`src/rtl/shift_reg_burst.sv`:
```
// Purpose : W-bit shift register with manual shift/rotate/load ops and a counted serial burst engine.
// Latency : one clk per op or burst bit; len == 0 burst reports done on the cycle after the start.
// Backpress: none; ce gates every step, and while ce is low all state holds and done drops.
//
// Ports:
//   clk, rst          rising-edge clock, asynchronous active-high reset
//   clr               synchronous clear, also aborts a burst silently
//   ce                bit-rate strobe gating loads, shifts and burst steps
//   mode[2:0]         manual op in IDLE: hold/shr/shl/ror/rol/load
//   d                 serial input bit
//   pdata[W-1:0]      parallel load value (manual load and burst start)
//   start, len, dir   burst request, length in bits (clamped to W), direction (1 = right)
//   q, so             register contents, serial output at the burst's exit end
//   busy, done        burst in progress, one-cycle completion pulse
module shift_reg_burst #(
   parameter  int W  = 8,
   localparam int LW = $clog2(W + 1)
) (
   input  logic          clk,
   input  logic          rst,
   input  logic          clr,
   input  logic          ce,
   input  logic [2:0]    mode,
   input  logic          d,
   input  logic [W-1:0]  pdata,
   input  logic          start,
   input  logic [LW-1:0] len,
   input  logic          dir,
   output logic [W-1:0]  q,
   output logic          so,
   output logic          busy,
   output logic          done
);

   typedef enum logic {IDLE = 1'b0, SHIFT = 1'b1} state_t;

   localparam logic [2:0] MODE_SHR  = 3'b001;
   localparam logic [2:0] MODE_SHL  = 3'b010;
   localparam logic [2:0] MODE_ROR  = 3'b011;
   localparam logic [2:0] MODE_ROL  = 3'b100;
   localparam logic [2:0] MODE_LOAD = 3'b101;

   localparam logic [LW-1:0] W_LEN   = LW'(W);
   localparam logic [LW-1:0] CNT_ONE = LW'(1);

   state_t        state, state_nxt;
   logic [W-1:0]  q_nxt;
   logic [LW-1:0] cnt, cnt_nxt;
   logic          dir_r, dir_nxt;
   logic          done_nxt;
   logic [LW-1:0] len_clamped;

   assign len_clamped = (len > W_LEN) ? W_LEN : len;

   // State register: FSM state plus the datapath registers it steers.
   always_ff @(posedge clk or posedge rst) begin
      if (rst) begin
         state <= IDLE;
         q     <= '0;
         cnt   <= '0;
         dir_r <= 1'b0;
         done  <= 1'b0;
      end else begin
         state <= state_nxt;
         q     <= q_nxt;
         cnt   <= cnt_nxt;
         dir_r <= dir_nxt;
         done  <= done_nxt;
      end
   end

   // Next-state logic. done_nxt is qualified with ~done so that a
   // zero-length start accepted during a done cycle cannot stretch the pulse.
   always_comb begin
      state_nxt = state;
      q_nxt     = q;
      cnt_nxt   = cnt;
      dir_nxt   = dir_r;
      done_nxt  = 1'b0;
      if (clr) begin
         state_nxt = IDLE;
         q_nxt     = '0;
         cnt_nxt   = '0;
         dir_nxt   = 1'b0;
      end else if (ce) begin
         case (state)
            SHIFT: begin
               q_nxt   = dir_r ? {d, q[W-1:1]} : {q[W-2:0], d};
               cnt_nxt = cnt - CNT_ONE;
               if (cnt == CNT_ONE) begin
                  state_nxt = IDLE;
                  done_nxt  = ~done;
               end
            end
            default: begin
               if (start) begin
                  q_nxt   = pdata;
                  dir_nxt = dir;
                  cnt_nxt = len_clamped;
                  if (len_clamped == '0) done_nxt  = ~done;
                  else                   state_nxt = SHIFT;
               end else begin
                  case (mode)
                     MODE_SHR: begin
                        q_nxt   = {d, q[W-1:1]};
                        dir_nxt = 1'b1;
                     end
                     MODE_SHL: begin
                        q_nxt   = {q[W-2:0], d};
                        dir_nxt = 1'b0;
                     end
                     MODE_ROR: begin
                        q_nxt   = {q[0], q[W-1:1]};
                        dir_nxt = 1'b1;
                     end
                     MODE_ROL: begin
                        q_nxt   = {q[W-2:0], q[W-1]};
                        dir_nxt = 1'b0;
                     end
                     MODE_LOAD: q_nxt = pdata;
                     default:   q_nxt = q;
                  endcase
               end
            end
         endcase
      end
   end

   // Outputs: so taps whichever end the last direction shifts out of.
   always_comb begin
      busy = (state == SHIFT);
      so   = dir_r ? q[0] : q[W-1];
   end

endmodule

```
`config.mk`:
```
export PLATFORM = ihp-sg13g2
export DESIGN_NAME = shift_reg_burst
export DESIGN_NICKNAME = d
export VERILOG_FILES = /design/src/rtl/shift_reg_burst.sv
export SDC_FILE = /design/constraint.sdc
export NUM_CORES = 1
export LEC_CHECK = 0
export ABC_CLOCK_PERIOD_IN_PS = 1110
export BUFFER_PORTS_ARGS = -buffer_cell sg13g2_buf_4
export CORE_MARGIN = 24
export CORE_UTILIZATION = 55
export CTS_CLUSTER_DIAMETER = 100
export DETAILED_ROUTE_END_ITERATION = 8
export PLACE_DENSITY = 0.81
export REMOVE_ABC_BUFFERS = 1
export SETUP_SLACK_MARGIN = 0.15
export SLEW_MARGIN = 0
export SYNTH_ARGS = -nofsm -noshare
export SYNTH_HDL_FRONTEND = slang
export SYNTH_SLANG_ARGS = --single-unit
```
`constraint.sdc`:
```
create_clock -name clk -period 1.11 [get_ports clk]
set_input_delay 0.0555 -clock clk [delete_from_list [all_inputs] [get_ports clk]]
set_output_delay 0.0555 -clock clk [all_outputs]
set_load 0.02 [all_outputs]
```
==> After elaboration in Yosys (flattened, before gate mapping) <==
Index checks and enable logic that the tools add are counted.
{ "word_totals": {"register_bits": 15, "word_cells": 54} }
{ "op_classes": {"addsub": 1, "eq_ne": 7, "n_mux": 29, "n_reduce_logical": 10, "bitwise": 1, "order_cmp": 1} }
{ "op_table": {"columns": ["cell", "count"], "rows": [
  ["$mux W8", 5],
  ["$pmux W8 S5", 1],
  ["$mux W4", 5],
  ["$mux W1", 17],
  ["$reduce_bool A8 Y1", 1],
  ["$eq A3 B2 Y1 const B", 2],
  ["$eq A3 B3 Y1 const B", 2],
  ["$eq A4 B1 Y1 const B", 1],
  ["$gt A4 B4 Y1 const B", 1],
  ["$logic_not A4 Y1", 1],
  ["$reduce_and A2 Y1", 2],
  ["$reduce_bool A4 Y1", 1],
  ["$reduce_or A2 Y1", 2],
  ["$sub A4 B1 Y4 const B", 1],
  ["$eq A3 B1 Y1 const B", 1],
  ["$reduce_and A3 Y1", 1],
  ["$reduce_bool A3 Y1", 1],
  ["$ne A2 B2 Y1 const B", 1],
  ["$pmux W1 S2", 1],
  ["$reduce_bool A2 Y1", 1],
  ["$not A1 Y1", 1]
]} }

==> Logic depth before layout (Yosys ltp) <==
Gate-level depths: netlist (run 1).
{ "depth": {"depth_word": 8, "depth_mapped": 7} }

==> Least setup slack after synthesis (run 1) <==
No wires, ideal clock.
{ "synth_timing": {"path_type": "flip-flop to flip-flop", "from": "register state (netlist: busy)", "to": "register q[1]", "t_arrival_ps": 852, "stages_incl_launch_ff": 7, "slack_ps": 140, "period_less_slack_ps": 970, "setup_ps": 118, "path_cell_list": "dfrbpq_1 -> buf_4 -> nor3_1 -> o21ai_1 -> o21ai_1 -> buf_1 -> a21o_1"} }
{ "synth_via": {"elab_chain_len": 3, "elab_cells_between_ends": 5, "classes_between": "3 x mux; 2 x reduce/logical"} }
{ "synth_lines": {"columns": ["item", "line", "rtl"], "rows": [
  ["start: declaration", "46", "state_t state, state_nxt;"],
  ["start signal: assignment", "64", "state <= state_nxt;"],
  ["$mux W8", "86", "case (state)"],
  ["$mux W8", "85", "end else if (ce) begin"],
  ["$mux W8", "80", "if (clr) begin"],
  ["end signal: assignment", "65", "q <= q_nxt;"],
  ["end: declaration", "29", "output logic [W-1:0] q,"]
]} }
Parallel ways exist; a longest one is shown, timed or not. The select of a mux whose other input is x is not followed.
A chain may end at the register's enable or synchronous reset.

==> Worst setup path after layout (run 1) <==
{ "layout_timing": {"from": "register state (netlist: busy)", "to": "register q[2]"} }
The elaborated chain is that of the path after synthesis.

==> metrics, run 1 <==
IO buf count=32; Clock Latency Late Sink=roughly 0.18 ns; Clock Pin Slew Worst Setup and Hold Paths=approximately 0.050 ns; Die H=112.4 um; max cap viols=0; startpoint types=register; Combinational Power Share=0.246; first-pass GRT wire length=8676 um; CTS max path bufs=2; antenna violations before repair=0; Final nets=236; Worst VDD drop=around 6000 uV; Unique masters post-synth=28; hold_sp=clr; DRT antenna net count=0; worst hold-check path type=input port to register; critical path buffer and inverter count=1; die area=~13,000 um2; static leakage=roughly 0.086 uW; worst hold stages=2; n_diodes=0; clock sinks=15; register area=736.6 um2; Critical R2R Capture=q[2]$_DFFE_PP0P_; Top delay family on crit path=compound AO/OA/AOI/OAI gates; Slew Limit Fails=0; drt first pass iters=4; H-tree depth=2; Die X=approximately 110 um; Synth Instances=166; worst reg-to-reg setup slack=0.19 ns; grt ovf=0; fin crit period=0.9156 ns; fillers=197; vias in the first global route=about 1,400; Worst Path Max Fanout=7; Initial Utilization=0.5863; Std-Cell Rows=16; Design Power=1367 uW; CP cell instances=nor3_2 > o21ai_1 > buf_1 > nand2_2 > a21o_1 > o21ai_1; Hold Fails Final Rpt=0; dpl cell area=~2700 um2; Clk network pwr share=0.156; clk root buf=buf_2; required time worst endpoint=between 1 and 1.5 ns; Routed WL per cell=25.92 um; via count=1,433; share of cells above drive strength 1=0.2347; worst-case reg-to-reg path depth=6; post-synthesis sequential area ratio=0.3222; r2r startpoint=busy$_DFFE_PP0P_; IO Pins=33; max-fanout violation count=0; Area growth, synth to finish=23.79%; RSZ-0062 raised after global routing=false; gpl congestion=0.5368; Num CTS Buffers=5; final cell area excluding filler cells=2823 um2; sequential power share=0.598; CTS tree=built; cell area after synthesis=2281 um2; status=completed; Final Cycle Share=0.8249; fmax=~1.1 GHz; setup_tns=0 ns; switching share of power=0.2398; max incr delay on CP=roughly 0.21 ns; final std cells w/o fill=213; # DRC=0; Critical-path top delay cell=dfrbpq_2; Well-Tap Cells=0; Yosys reg bits=15; Switching Power=roughly 330 uW; most common cell after layout, fill and taps aside=buf_4; power density cells=484.1 nW/um2; Slew headroom=0.9110; half-perimeter wire length after placement=roughly 4300 um; Worst path most repeated cell=o21ai_1; dpl cells=203; Synthesis Warnings=1; worst-margin pin slew=0.2230 ns; core area=3890 um2; crit path kind=register to register; largest net degree at the start of global routing=9; vias per inst=about 6.7; routed wire length=5522 um; most frequent cells in the layout=buf_4 (34), o21ai_1 (20), nand2_1 (15), dfrbpq_1 (14), buf_1 (14); critical path endpoint category=register; GRT Resource Usage Total=0.06191; Initial DRC Count=159; Avg Cell Area, Syn=13.74 um2; Cell Int Power=1039 uW; multi-input logic area=between 1000 and 1500 um2; WP data arrival=0.97 ns; final setup skew=about 0.0058 ns; Hold Path End=dir_r$_DFFE_PP0P_; hold buffer count at CTS=0; endpoints failing setup=0
==> layout make-up <==
cell class                 count  share of cell area
multi-input combinational    131              0.4743
sequential                    15              0.2609
timing repair buffer          52              0.2288
inverter                       9             0.01799
clock buffer                   5             0.01607
clock inverter                 1            0.001928
==> power groups by stage <==
stage / Sequential (uW) / Clock [uW] / Combinational [uW]
6_report: 817 / 213 / 337
5_1_grt: 820 / 238 / 367
4_1_cts: 815 / 219 / 327
3_5_place_dp: 824 / 0 / 318
3_3_place_gp: 824 / 0 / 313
2_1_floorplan: 837 / 0 / 148
==> Yosys cell counts <==
cell type,n,area share
o21ai_1,20,0.080
dfrbpq_1,15,0.32
nand2_1,15,0.048
a21oi_1,13,0.052
nand2b_1,12,0.048
a221oi_1,10,0.064
a21o_1,9,0.050
inv_1,9,0.021
nor3_1,9,0.036
a22oi_1,8,0.038
nand3_1,8,0.032
nor2b_1,6,0.024
nor2_1,5,0.016
buf_1,3,0.0095
buf_4,3,0.019
mux2_1,3,0.024
and2_1,2,0.0080
buf_2,2,0.0080
buf_8,2,0.021
nor2b_2,2,0.011
nor4_1,2,0.0095
xnor2_1,2,0.013
and3_1,1,0.0056
buf_16,1,0.020
nand2_2,1,0.0048
nand3b_1,1,0.0056
or3_1,1,0.0056
xor2_1,1,0.0064
==> per-layer routing <==
metal   GRT usage  routed length (um)
Metal2     0.1545                2698
Metal3    0.09645                2447
Metal4   0.004197                 376
Metal5          0                   0
==> registers in the layout (all words and copies together) (netlist names) <==
register,flops
busy,1
cnt,4
done,1
q,8
dir_r,1
==> worst max-delay path by stage <==
stage                                 from  slack (ns)  depth (start not counted)               end
after detailed placement  busy$_DFFE_PP0P_        0.08                          6  busy$_DFFE_PP0P_
final                     busy$_DFFE_PP0P_        0.19                          6  q[2]$_DFFE_PP0P_
after CTS                 busy$_DFFE_PP0P_        0.11                          6  busy$_DFFE_PP0P_
after floorplan           busy$_DFFE_PP0P_      0.0001                          4  q[1]$_DFFE_PP0P_
after global placement    busy$_DFFE_PP0P_        0.11                          6  busy$_DFFE_PP0P_
after global routing      busy$_DFFE_PP0P_        0.15                          6  q[2]$_DFFE_PP0P_
==> through the flow <==
stage,util,hold WS [ns],worst slack (ns)
after floorplan,-,0.1083,0.0001158
after global placement,0.6912,0.2129,0.1143
after detailed placement,0.6912,0.2130,0.08491
after CTS,0.7127,0.01514,0.1110
after global routing,0.7257,0.01561,0.1512
final,0.7257,0.02281,0.1944
==> what timing repair did <==
action	4_1_cts	5_1_grt
endpoints found under the setup margin	13	15
setup buffers	2	2
endpoints found under the hold margin	0	0
resized for setup	1	8
pin swaps	0	1
==> cell families (layout without fill, tap and decap cells) <==
family / Yosys count / after routing / share of synthesized area
DFF: 15 / 15 / 0.3222
muxes: 3 / 3 / 0.02387
buffers and inverters: 20 / 67 / 0.09866
and+or+nand+nor: 65 / 65 / 0.2530
AOI/OAI and AO/OA: 60 / 60 / 0.2831
xor gates and xnor gates: 3 / 3 / 0.01910
==> worst reg2reg max path, delay by kind of cell (launching register included) <==
kind                   cells  stage delay, ns
AOI/OAI and AO/OA          3            0.31
DFF                        1            0.21
and+or+nand+nor            2            0.15
buffers and inverters      1            0.12
No activity file was read; power rests on OpenSTA's default activity.
==> run 2: changes to the inputs <==
ABC_AREA = 1   (was default)
ABC_CLOCK_PERIOD_IN_PS = 1000   (was 1110)
clock period = 1 ns   (was 1.11 ns; I/O delays follow)
==> run 2 against run 1 <==
Setup slack lost 0.099 ns. Area after synthesis shrank 0.24%. Fmax grew 1.3%. Sequential power grew 12%. First-iteration DRC count shrank 18%. Largest cell class unchanged. Final cell count grew 17%. Hold slack gained 0.071 ns. Via count grew 1.1%. Sequential cell count is the same.
==> metrics, run 2 <==
half-perimeter wire length after placement=4486 um (was 4307 um); CP cell instances=nor2_2 > nand2_2 > nor3_2 > buf_1 > nor3_1 > nand2_1 > nand2_2 (was nor3_2 > o21ai_1 > buf_1 > nand2_2 > a21o_1 > o21ai_1); Yosys reg bits=15 (unchanged); IO buf count=32 (unchanged); Die X=112.3 um (was 112.4 um); Slew headroom=0.8966 (was 0.9110); Clk network pwr share=0.167 (was 0.156); max incr delay on CP=0.21 ns (about the same); die area=12,620 um2 (was 12,630 um2); Main synth FF type=dfrbpq_1 (unchanged); static leakage=0.07553 uW (was 0.08591 uW); final setup skew=0.005656 ns (was 0.005766 ns); core area=3890 um2 (unchanged); Synthesis Warnings=1 (unchanged); max reg flops=8 (unchanged); Clock Latency Late Sink=0.19 ns (was 0.18 ns); Area growth, synth to finish=29.11% (was 23.79%); Routed WL per cell=22.54 um (was 25.92 um); pre-CTS WS=-0.002525 ns (was 0.08491 ns); Biggest register=q (unchanged); DRT antenna net count=0 (unchanged); Well-Tap Cells=0 (unchanged); Setup WS post-layout=0.09573 ns (was 0.1944 ns); endpoints failing setup=0 (unchanged); Area contributors post-synth=dfrbpq_1 (32%), nand2_1 (18%), a21oi_1 (8.4%) (was dfrbpq_1 (32%), o21ai_1 (8.0%), a221oi_1 (6.4%)); Slew Limit Fails=0 (unchanged); Hold Fails Final Rpt=0 (unchanged); Synth top area share=0.3230 (was 0.3222); sequential power share=0.588 (was 0.598); GRT Resource Usage Total=0.06406 (was 0.06191); IO Pins=33 (unchanged); most common cell after layout, fill and taps aside=nand2_1 (was buf_4); final cell area excluding filler cells=2938 um2 (was 2823 um2); dpl cell area=2805 um2 (was 2689 um2); startpoint types=register (unchanged); Die H=112.3 um (was 112.4 um); Top delay family on crit path=simple AND/OR/NAND/NOR gates (was compound AO/OA/AOI/OAI gates); vias per inst=5.796 (was 6.728); gpl congestion=0.5074 (was 0.5368); critical path endpoint category=register (unchanged); routed wire length=5634 um (was 5522 um); Std-Cell Rows=16 (unchanged); power density cells=527.7 nW/um2 (was 484.1 nW/um2); antenna violations before repair=0 (unchanged); grt ovf=0 (unchanged); cell taking the most area after synthesis=dfrbpq_1 (unchanged); clock sinks=15 (unchanged); Critical-path top delay cell=dfrbpq_2 (unchanged); Num CTS Buffers=5 (unchanged); Final nets=273 (was 236); max cap viols=0 (unchanged); crit path kind=register to register (unchanged); synth cell count leaders=nand2_1 (56), a21oi_1 (21), inv_1 (19), nand2_2 (16) (was o21ai_1 (20), dfrbpq_1 (15), nand2_1 (15), a21oi_1 (13), nand2b_1 (12)); switching share of power=0.2640 (was 0.2398); drt first pass iters=4 (unchanged); required time worst endpoint=1.08 ns (was 1.16 ns); Worst VDD drop=3672 uV (was 6003 uV); n_diodes=0 (unchanged); CTS max path bufs=2 (unchanged); fillers=205 (was 197); via count=1,449 (was 1,433); Worst path most repeated cell=nand2_2 (was o21ai_1); vias in the first global route=1,419 (was 1,404); CTS tree=built (unchanged); worst-margin pin slew=0.2592 ns (was 0.2230 ns); Clock Pin Slew Worst Setup and Hold Paths=0.05 ns (about the same); H-tree depth=2 (unchanged); largest registers=q x8, cnt x4 (unchanged); post-synthesis sequential area ratio=0.3230 (was 0.3222); RSZ-0062 raised after global routing=true (was false); Initial DRC Count=130 (was 159); status=completed (unchanged); Unique masters post-synth=21 (was 28); setup_tns=0 ns (unchanged); top-count cell post-synth=nand2_1 (was o21ai_1); Combinational Power Share=0.245 (was 0.246); WP data arrival=0.99 ns (was 0.97 ns); Synth Instances=198 (was 166); largest net degree at the start of global routing=9 (unchanged); Switching Power=409.3 uW (was 327.8 uW); Worst Path Max Fanout=4 (was 7); fmax=1.106 GHz (was 1.092 GHz); cell area after synthesis=2275 um2 (was 2281 um2); critical path buffer and inverter count=1 (unchanged); most frequent cells in the layout=nand2_1 (55), buf_4 (33), a21oi_1 (21), inv_1 (19), nand2_2 (17) (was buf_4 (34), o21ai_1 (20), nand2_1 (15), dfrbpq_1 (14), buf_1 (14)); Initial Utilization=0.5849 (was 0.5863); max-fanout violation count=0 (unchanged); Avg Cell Area, Syn=11.49 um2 (was 13.74 um2); # DRC=0 (unchanged); Final Cycle Share=0.9043 (was 0.8249); fin crit period=0.9043 ns (was 0.9156 ns); clk root buf=buf_2 (unchanged); first-pass GRT wire length=8892 um (was 8676 um); share of cells above drive strength 1=0.2800 (was 0.2347); worst hold-check path type=input port to register (unchanged); Cell Int Power=1141 uW (was 1039 uW)
[run 2: cell types whose count changed after synthesis, moves of 8 or more]
| cell | delta |
|---|---|
| nand2_1 | +41 |
| a21oi_1 | +8 |
| a221oi_1 | -10 |
| nand2b_1 | -9 |
| nand2_2 | +15 |
| inv_1 | +10 |
| o21ai_1 | -8 |
[run 2: cell families (layout without fill, tap and decap cells)]
| family | Yosys count | count (layout) | share of synthesized area |
|---|---|---|---|
| simple gates | 119 | 119 | 0.4378 |
| xor+xnor | 1 | 1 | 0.006380 |
| compound gates | 38 | 38 | 0.1587 |
| flops | 15 | 15 | 0.3230 |
| buf+inv | 25 | 77 | 0.07416 |
[run 2: final cells by class]
type | instances | area, um2 | share of cell area
Timing Repair Buffer | 50 | 635.0 | 0.2162
Clock inverter | 1 | 5.443 | 0.001853
Inverter | 21 | 123.4 | 0.04200
Multi-Input combinational cell | 158 | 1390 | 0.4731
Sequential cell | 15 | 738.5 | 0.2514
Clock buffer | 5 | 45.36 | 0.01544
[run 2: per-stage QoR]
stage                     cells  utilization  hold slack [ns]  power [uW]
after CTS                   250       0.7453          0.08287        1539
after detailed placement    241       0.7211           0.1915        1283
after global routing        250       0.7551          0.07621        1628
final                       250       0.7551          0.09378        1550
after floorplan             194            -           0.1027        1107
after global placement      241       0.7211           0.1923        1271
[run 2: power groups by stage]
stage	registers [uW]	clock network, uW	logic, uW
finish	912	259	380
floorplan	933	0	174
global placement	920	0	351
global route	916	293	419
CTS	910	260	369
detailed placement	922	0	361
[run 2: worst min-delay path, cell delays in order]
cell     delay, ns
buf_4         0.06
a22oi_1       0.08
o21ai_1       0.07
[run 2: final timing paths]
check	depth (start not counted)	endpoint	start	slack, ns
setup / recovery	7	q[7]$_DFFE_PP0P_	busy$_DFFE_PP0P_	0.1
hold / removal	3	cnt[1]$_DFFE_PP0P_	len[1]	0.09
setup reg to reg	7	q[7]$_DFFE_PP0P_	busy$_DFFE_PP0P_	0.1
hold reg to reg	1	done$_DFF_PP0_	done$_DFF_PP0_	0.27
max in group asynchronous	3	cnt[0]$_DFFE_PP0P_	rst	0.55
min in group asynchronous	2	q[3]$_DFFE_PP0P_	rst	0.23
[run 2: metal layers]
metal | wire length, um | vias up | GRT usage
Metal1 | - | 756 | -
Metal2 | 2870 | 633 | 0.1599
Metal3 | 2485 | 60 | 0.1002
Metal4 | 278 | 0 | 0.003815
Metal5 | 0 | - | 0
[run 2: what timing repair did]
item,CTS,global route
hold endpoints to repair,1,0
setup buffers,2,0
endpoints found under the setup margin,12,14
resized for setup,5,7
hold buffers,1,0
pin swaps,7,0
==> run 3: changes to the inputs <==
CELL_PAD_IN_SITES_DETAIL_PLACEMENT = 2   (was default)
CELL_PAD_IN_SITES_GLOBAL_PLACEMENT = 2   (was default)
CORE_UTILIZATION = 32   (was 55)
PLACE_DENSITY = default   (was 0.81)
PLACE_DENSITY_LB_ADDON = 0.1   (was default)
==> run 3 against run 2 <==
Setup slack got worse by 0.052 ns. Non-clock buffer count increased by 5. Register-to-register slack got worse by 0.05 ns. Clock-buffer cell count unchanged. Via count increased by 2.1%. Wire length increased by 29%. Sequential share of layout area decreased by 0.72 points. Largest cell class unchanged. Highest routed layer unchanged.
==> metrics, run 3 (synthesized netlist as in run 2, its figures left out) <==
status=completed (unchanged); Worst Path Max Fanout=5 (was 4); largest registers=q x8, cnt x4 (unchanged); IO buf count=32 (unchanged); final setup skew=0.009128 ns (was 0.005656 ns); Clock Pin Slew Worst Setup and Hold Paths=0.04 ns (was 0.05 ns); half-perimeter wire length after placement=5593 um (was 4486 um); # DRC=0 (unchanged); Design Power=1684 uW (was 1550 uW); share of cells above drive strength 1=0.3098 (was 0.2800); Std-Cell Rows=21 (was 16); Initial Utilization=0.3412 (was 0.5849); worst hold-check path type=input port to register (unchanged); dpl cell area=2830 um2 (was 2805 um2); required time worst endpoint=1.07 ns (was 1.08 ns); crit path kind=register to register (unchanged); Critical-path top delay cell=dfrbpq_2 (unchanged); fmax=1.046 GHz (was 1.106 GHz); final std cells w/o fill=255 (was 250); Hold Fails Final Rpt=0 (unchanged); max cap viols=0 (unchanged); vias in the first global route=1,586 (was 1,419); Clock Latency Late Sink=0.19 ns (about the same); DR WL Metal4=170 um (was 278 um); gpl congestion=0.4949 (was 0.5074); CTS tree=built (unchanged); grt ovf=0 (unchanged); DRT antenna net count=0 (unchanged); die area=17,510 um2 (was 12,620 um2); RSZ-0062 raised after global routing=true (unchanged); most common cell after layout, fill and taps aside=nand2_1 (unchanged); core area=6668 um2 (was 3890 um2); Area growth, synth to finish=33.57% (was 29.11%); n_diodes=0 (unchanged); power density cells=554.1 nW/um2 (was 527.7 nW/um2); Metal2 WL=4241 um (was 2870 um); worst-margin pin slew=0.2995 ns (was 0.2592 ns); max-fanout violation count=0 (unchanged); CTS max path bufs=2 (unchanged); endpoints failing setup=0 (unchanged); routed wire length=7254 um (was 5634 um); via count=1,479 (was 1,449); WP data arrival=1.02 ns (was 0.99 ns); final cell area excluding filler cells=3039 um2 (was 2938 um2); max incr delay on CP=0.21 ns (about the same); vias per inst=5.800 (was 5.796); Die X=132.3 um (was 112.3 um); first-pass GRT wire length=11,250 um (was 8892 um); static leakage=0.2354 uW (was 0.07553 uW); Worst VDD drop=7581 uV (was 3672 uV); fin crit period=0.9559 ns (was 0.9043 ns); most frequent cells in the layout=nand2_1 (53), buf_4 (37), nand2_2 (19), inv_1 (19), a21oi_1 (19) (was nand2_1 (55), buf_4 (33), a21oi_1 (21), inv_1 (19), nand2_2 (17)); Well-Tap Cells=0 (unchanged); H-tree depth=2 (unchanged); Biggest register=q (unchanged); Die H=132.3 um (was 112.3 um); IO Pins=33 (unchanged); Slew Limit Fails=0 (unchanged); clk root buf=buf_4 (was buf_2); critical path endpoint category=register (unchanged); max reg flops=8 (unchanged); Slew headroom=0.8805 (was 0.8966); drt first pass iters=4 (unchanged); wire length on Metal3=2842 um (was 2485 um); clock sinks=15 (unchanged); Num CTS Buffers=5 (unchanged); antenna violations before repair=0 (unchanged); startpoint types=register (unchanged); largest net degree at the start of global routing=9 (unchanged); Final Cycle Share=0.9559 (was 0.9043); Routed WL per cell=28.45 um (was 22.54 um); GRT Resource Usage Total=0.05763 (was 0.06406); CP cell instances=nor2_2 > nand2_2 > nor3_2 > buf_2 > nor3_2 > nand2_1 > nand2_2 (was nor2_2 > nand2_2 > nor3_2 > buf_1 > nor3_1 > nand2_1 > nand2_2); Final nets=278 (was 273); Initial DRC Count=113 (was 130); setup_tns=0 ns (unchanged); dpl cells=242 (was 241)
-- run 3: metal layers --
layer	track usage	vias up	part of all wire
Metal5	0	-	0
Metal4	0	0	0.023
Metal3	0.07941	24	0.39
Metal2	0.1608	687	0.58
Metal1	-	768	-
-- run 3: per-stage QoR --
stage	hold slack (ns)	worst slack, ns	utilization
after floorplan	0.1027	-0.06070	-
final	0.09297	0.04408	0.4558
after global routing	0.1002	-0.0002562	0.4558
after detailed placement	0.1978	0.006413	0.4245
after CTS	0.09209	0.1061	0.4476
after global placement	0.1891	0.01269	0.4245
-- run 3: final timing paths --
| check | startpoint | endpoint | slack (ns) | cells past startpoint |
|---|---|---|---|---|
| worst max-delay path | busy$_DFFE_PP0P_ | q[5]$_DFFE_PP0P_ | 0.04 | 7 |
| worst min-delay path | len[1] | cnt[1]$_DFFE_PP0P_ | 0.09 | 3 |
| worst max register to register | busy$_DFFE_PP0P_ | q[5]$_DFFE_PP0P_ | 0.04 | 7 |
| worst min register to register | done$_DFF_PP0_ | done$_DFF_PP0_ | 0.26 | 1 |
| max in group asynchronous | rst | q[5]$_DFFE_PP0P_ | 0.58 | 3 |
| min in group asynchronous | rst | q[1]$_DFFE_PP0P_ | 0.28 | 2 |
-- run 3: where the power goes --
| part | total, uW | switching (uW) | internal [uW] |
|---|---|---|---|
| Sequential | 920 | 46.8 | 873 |
| Combinational | 411 | 231 | 180 |
| Clock | 353 | 166 | 186 |
| Total | 1680 | 444 | 1240 |
-- run 3: repair_timing --
item                       4_1_cts  5_1_grt
gates resized for setup         12        7
hold endpoints to repair         1        0
hold buffers                     1        0
gates cloned                     0        0
setup endpoints to repair       17       17
setup buffers                    3        3
pin swaps                       13        1
-- run 3: critical path: cells and delay by family (launching register included) --
family                 cells  cell delay, ns
DFF                        1            0.21
buffers and inverters      1            0.16
and+or+nand+nor            6            0.46
-- run 3: cell type report --
type | instances | area (um2)
Inverter | 21 | 123.4
Clock inverter | 1 | 5.443
Fill cell | 488 | 3629
Timing Repair Buffer | 55 | 684.0
Sequential cell | 15 | 742.1
Multi-Input combinational cell | 158 | 1412
Clock buffer | 5 | 72.58
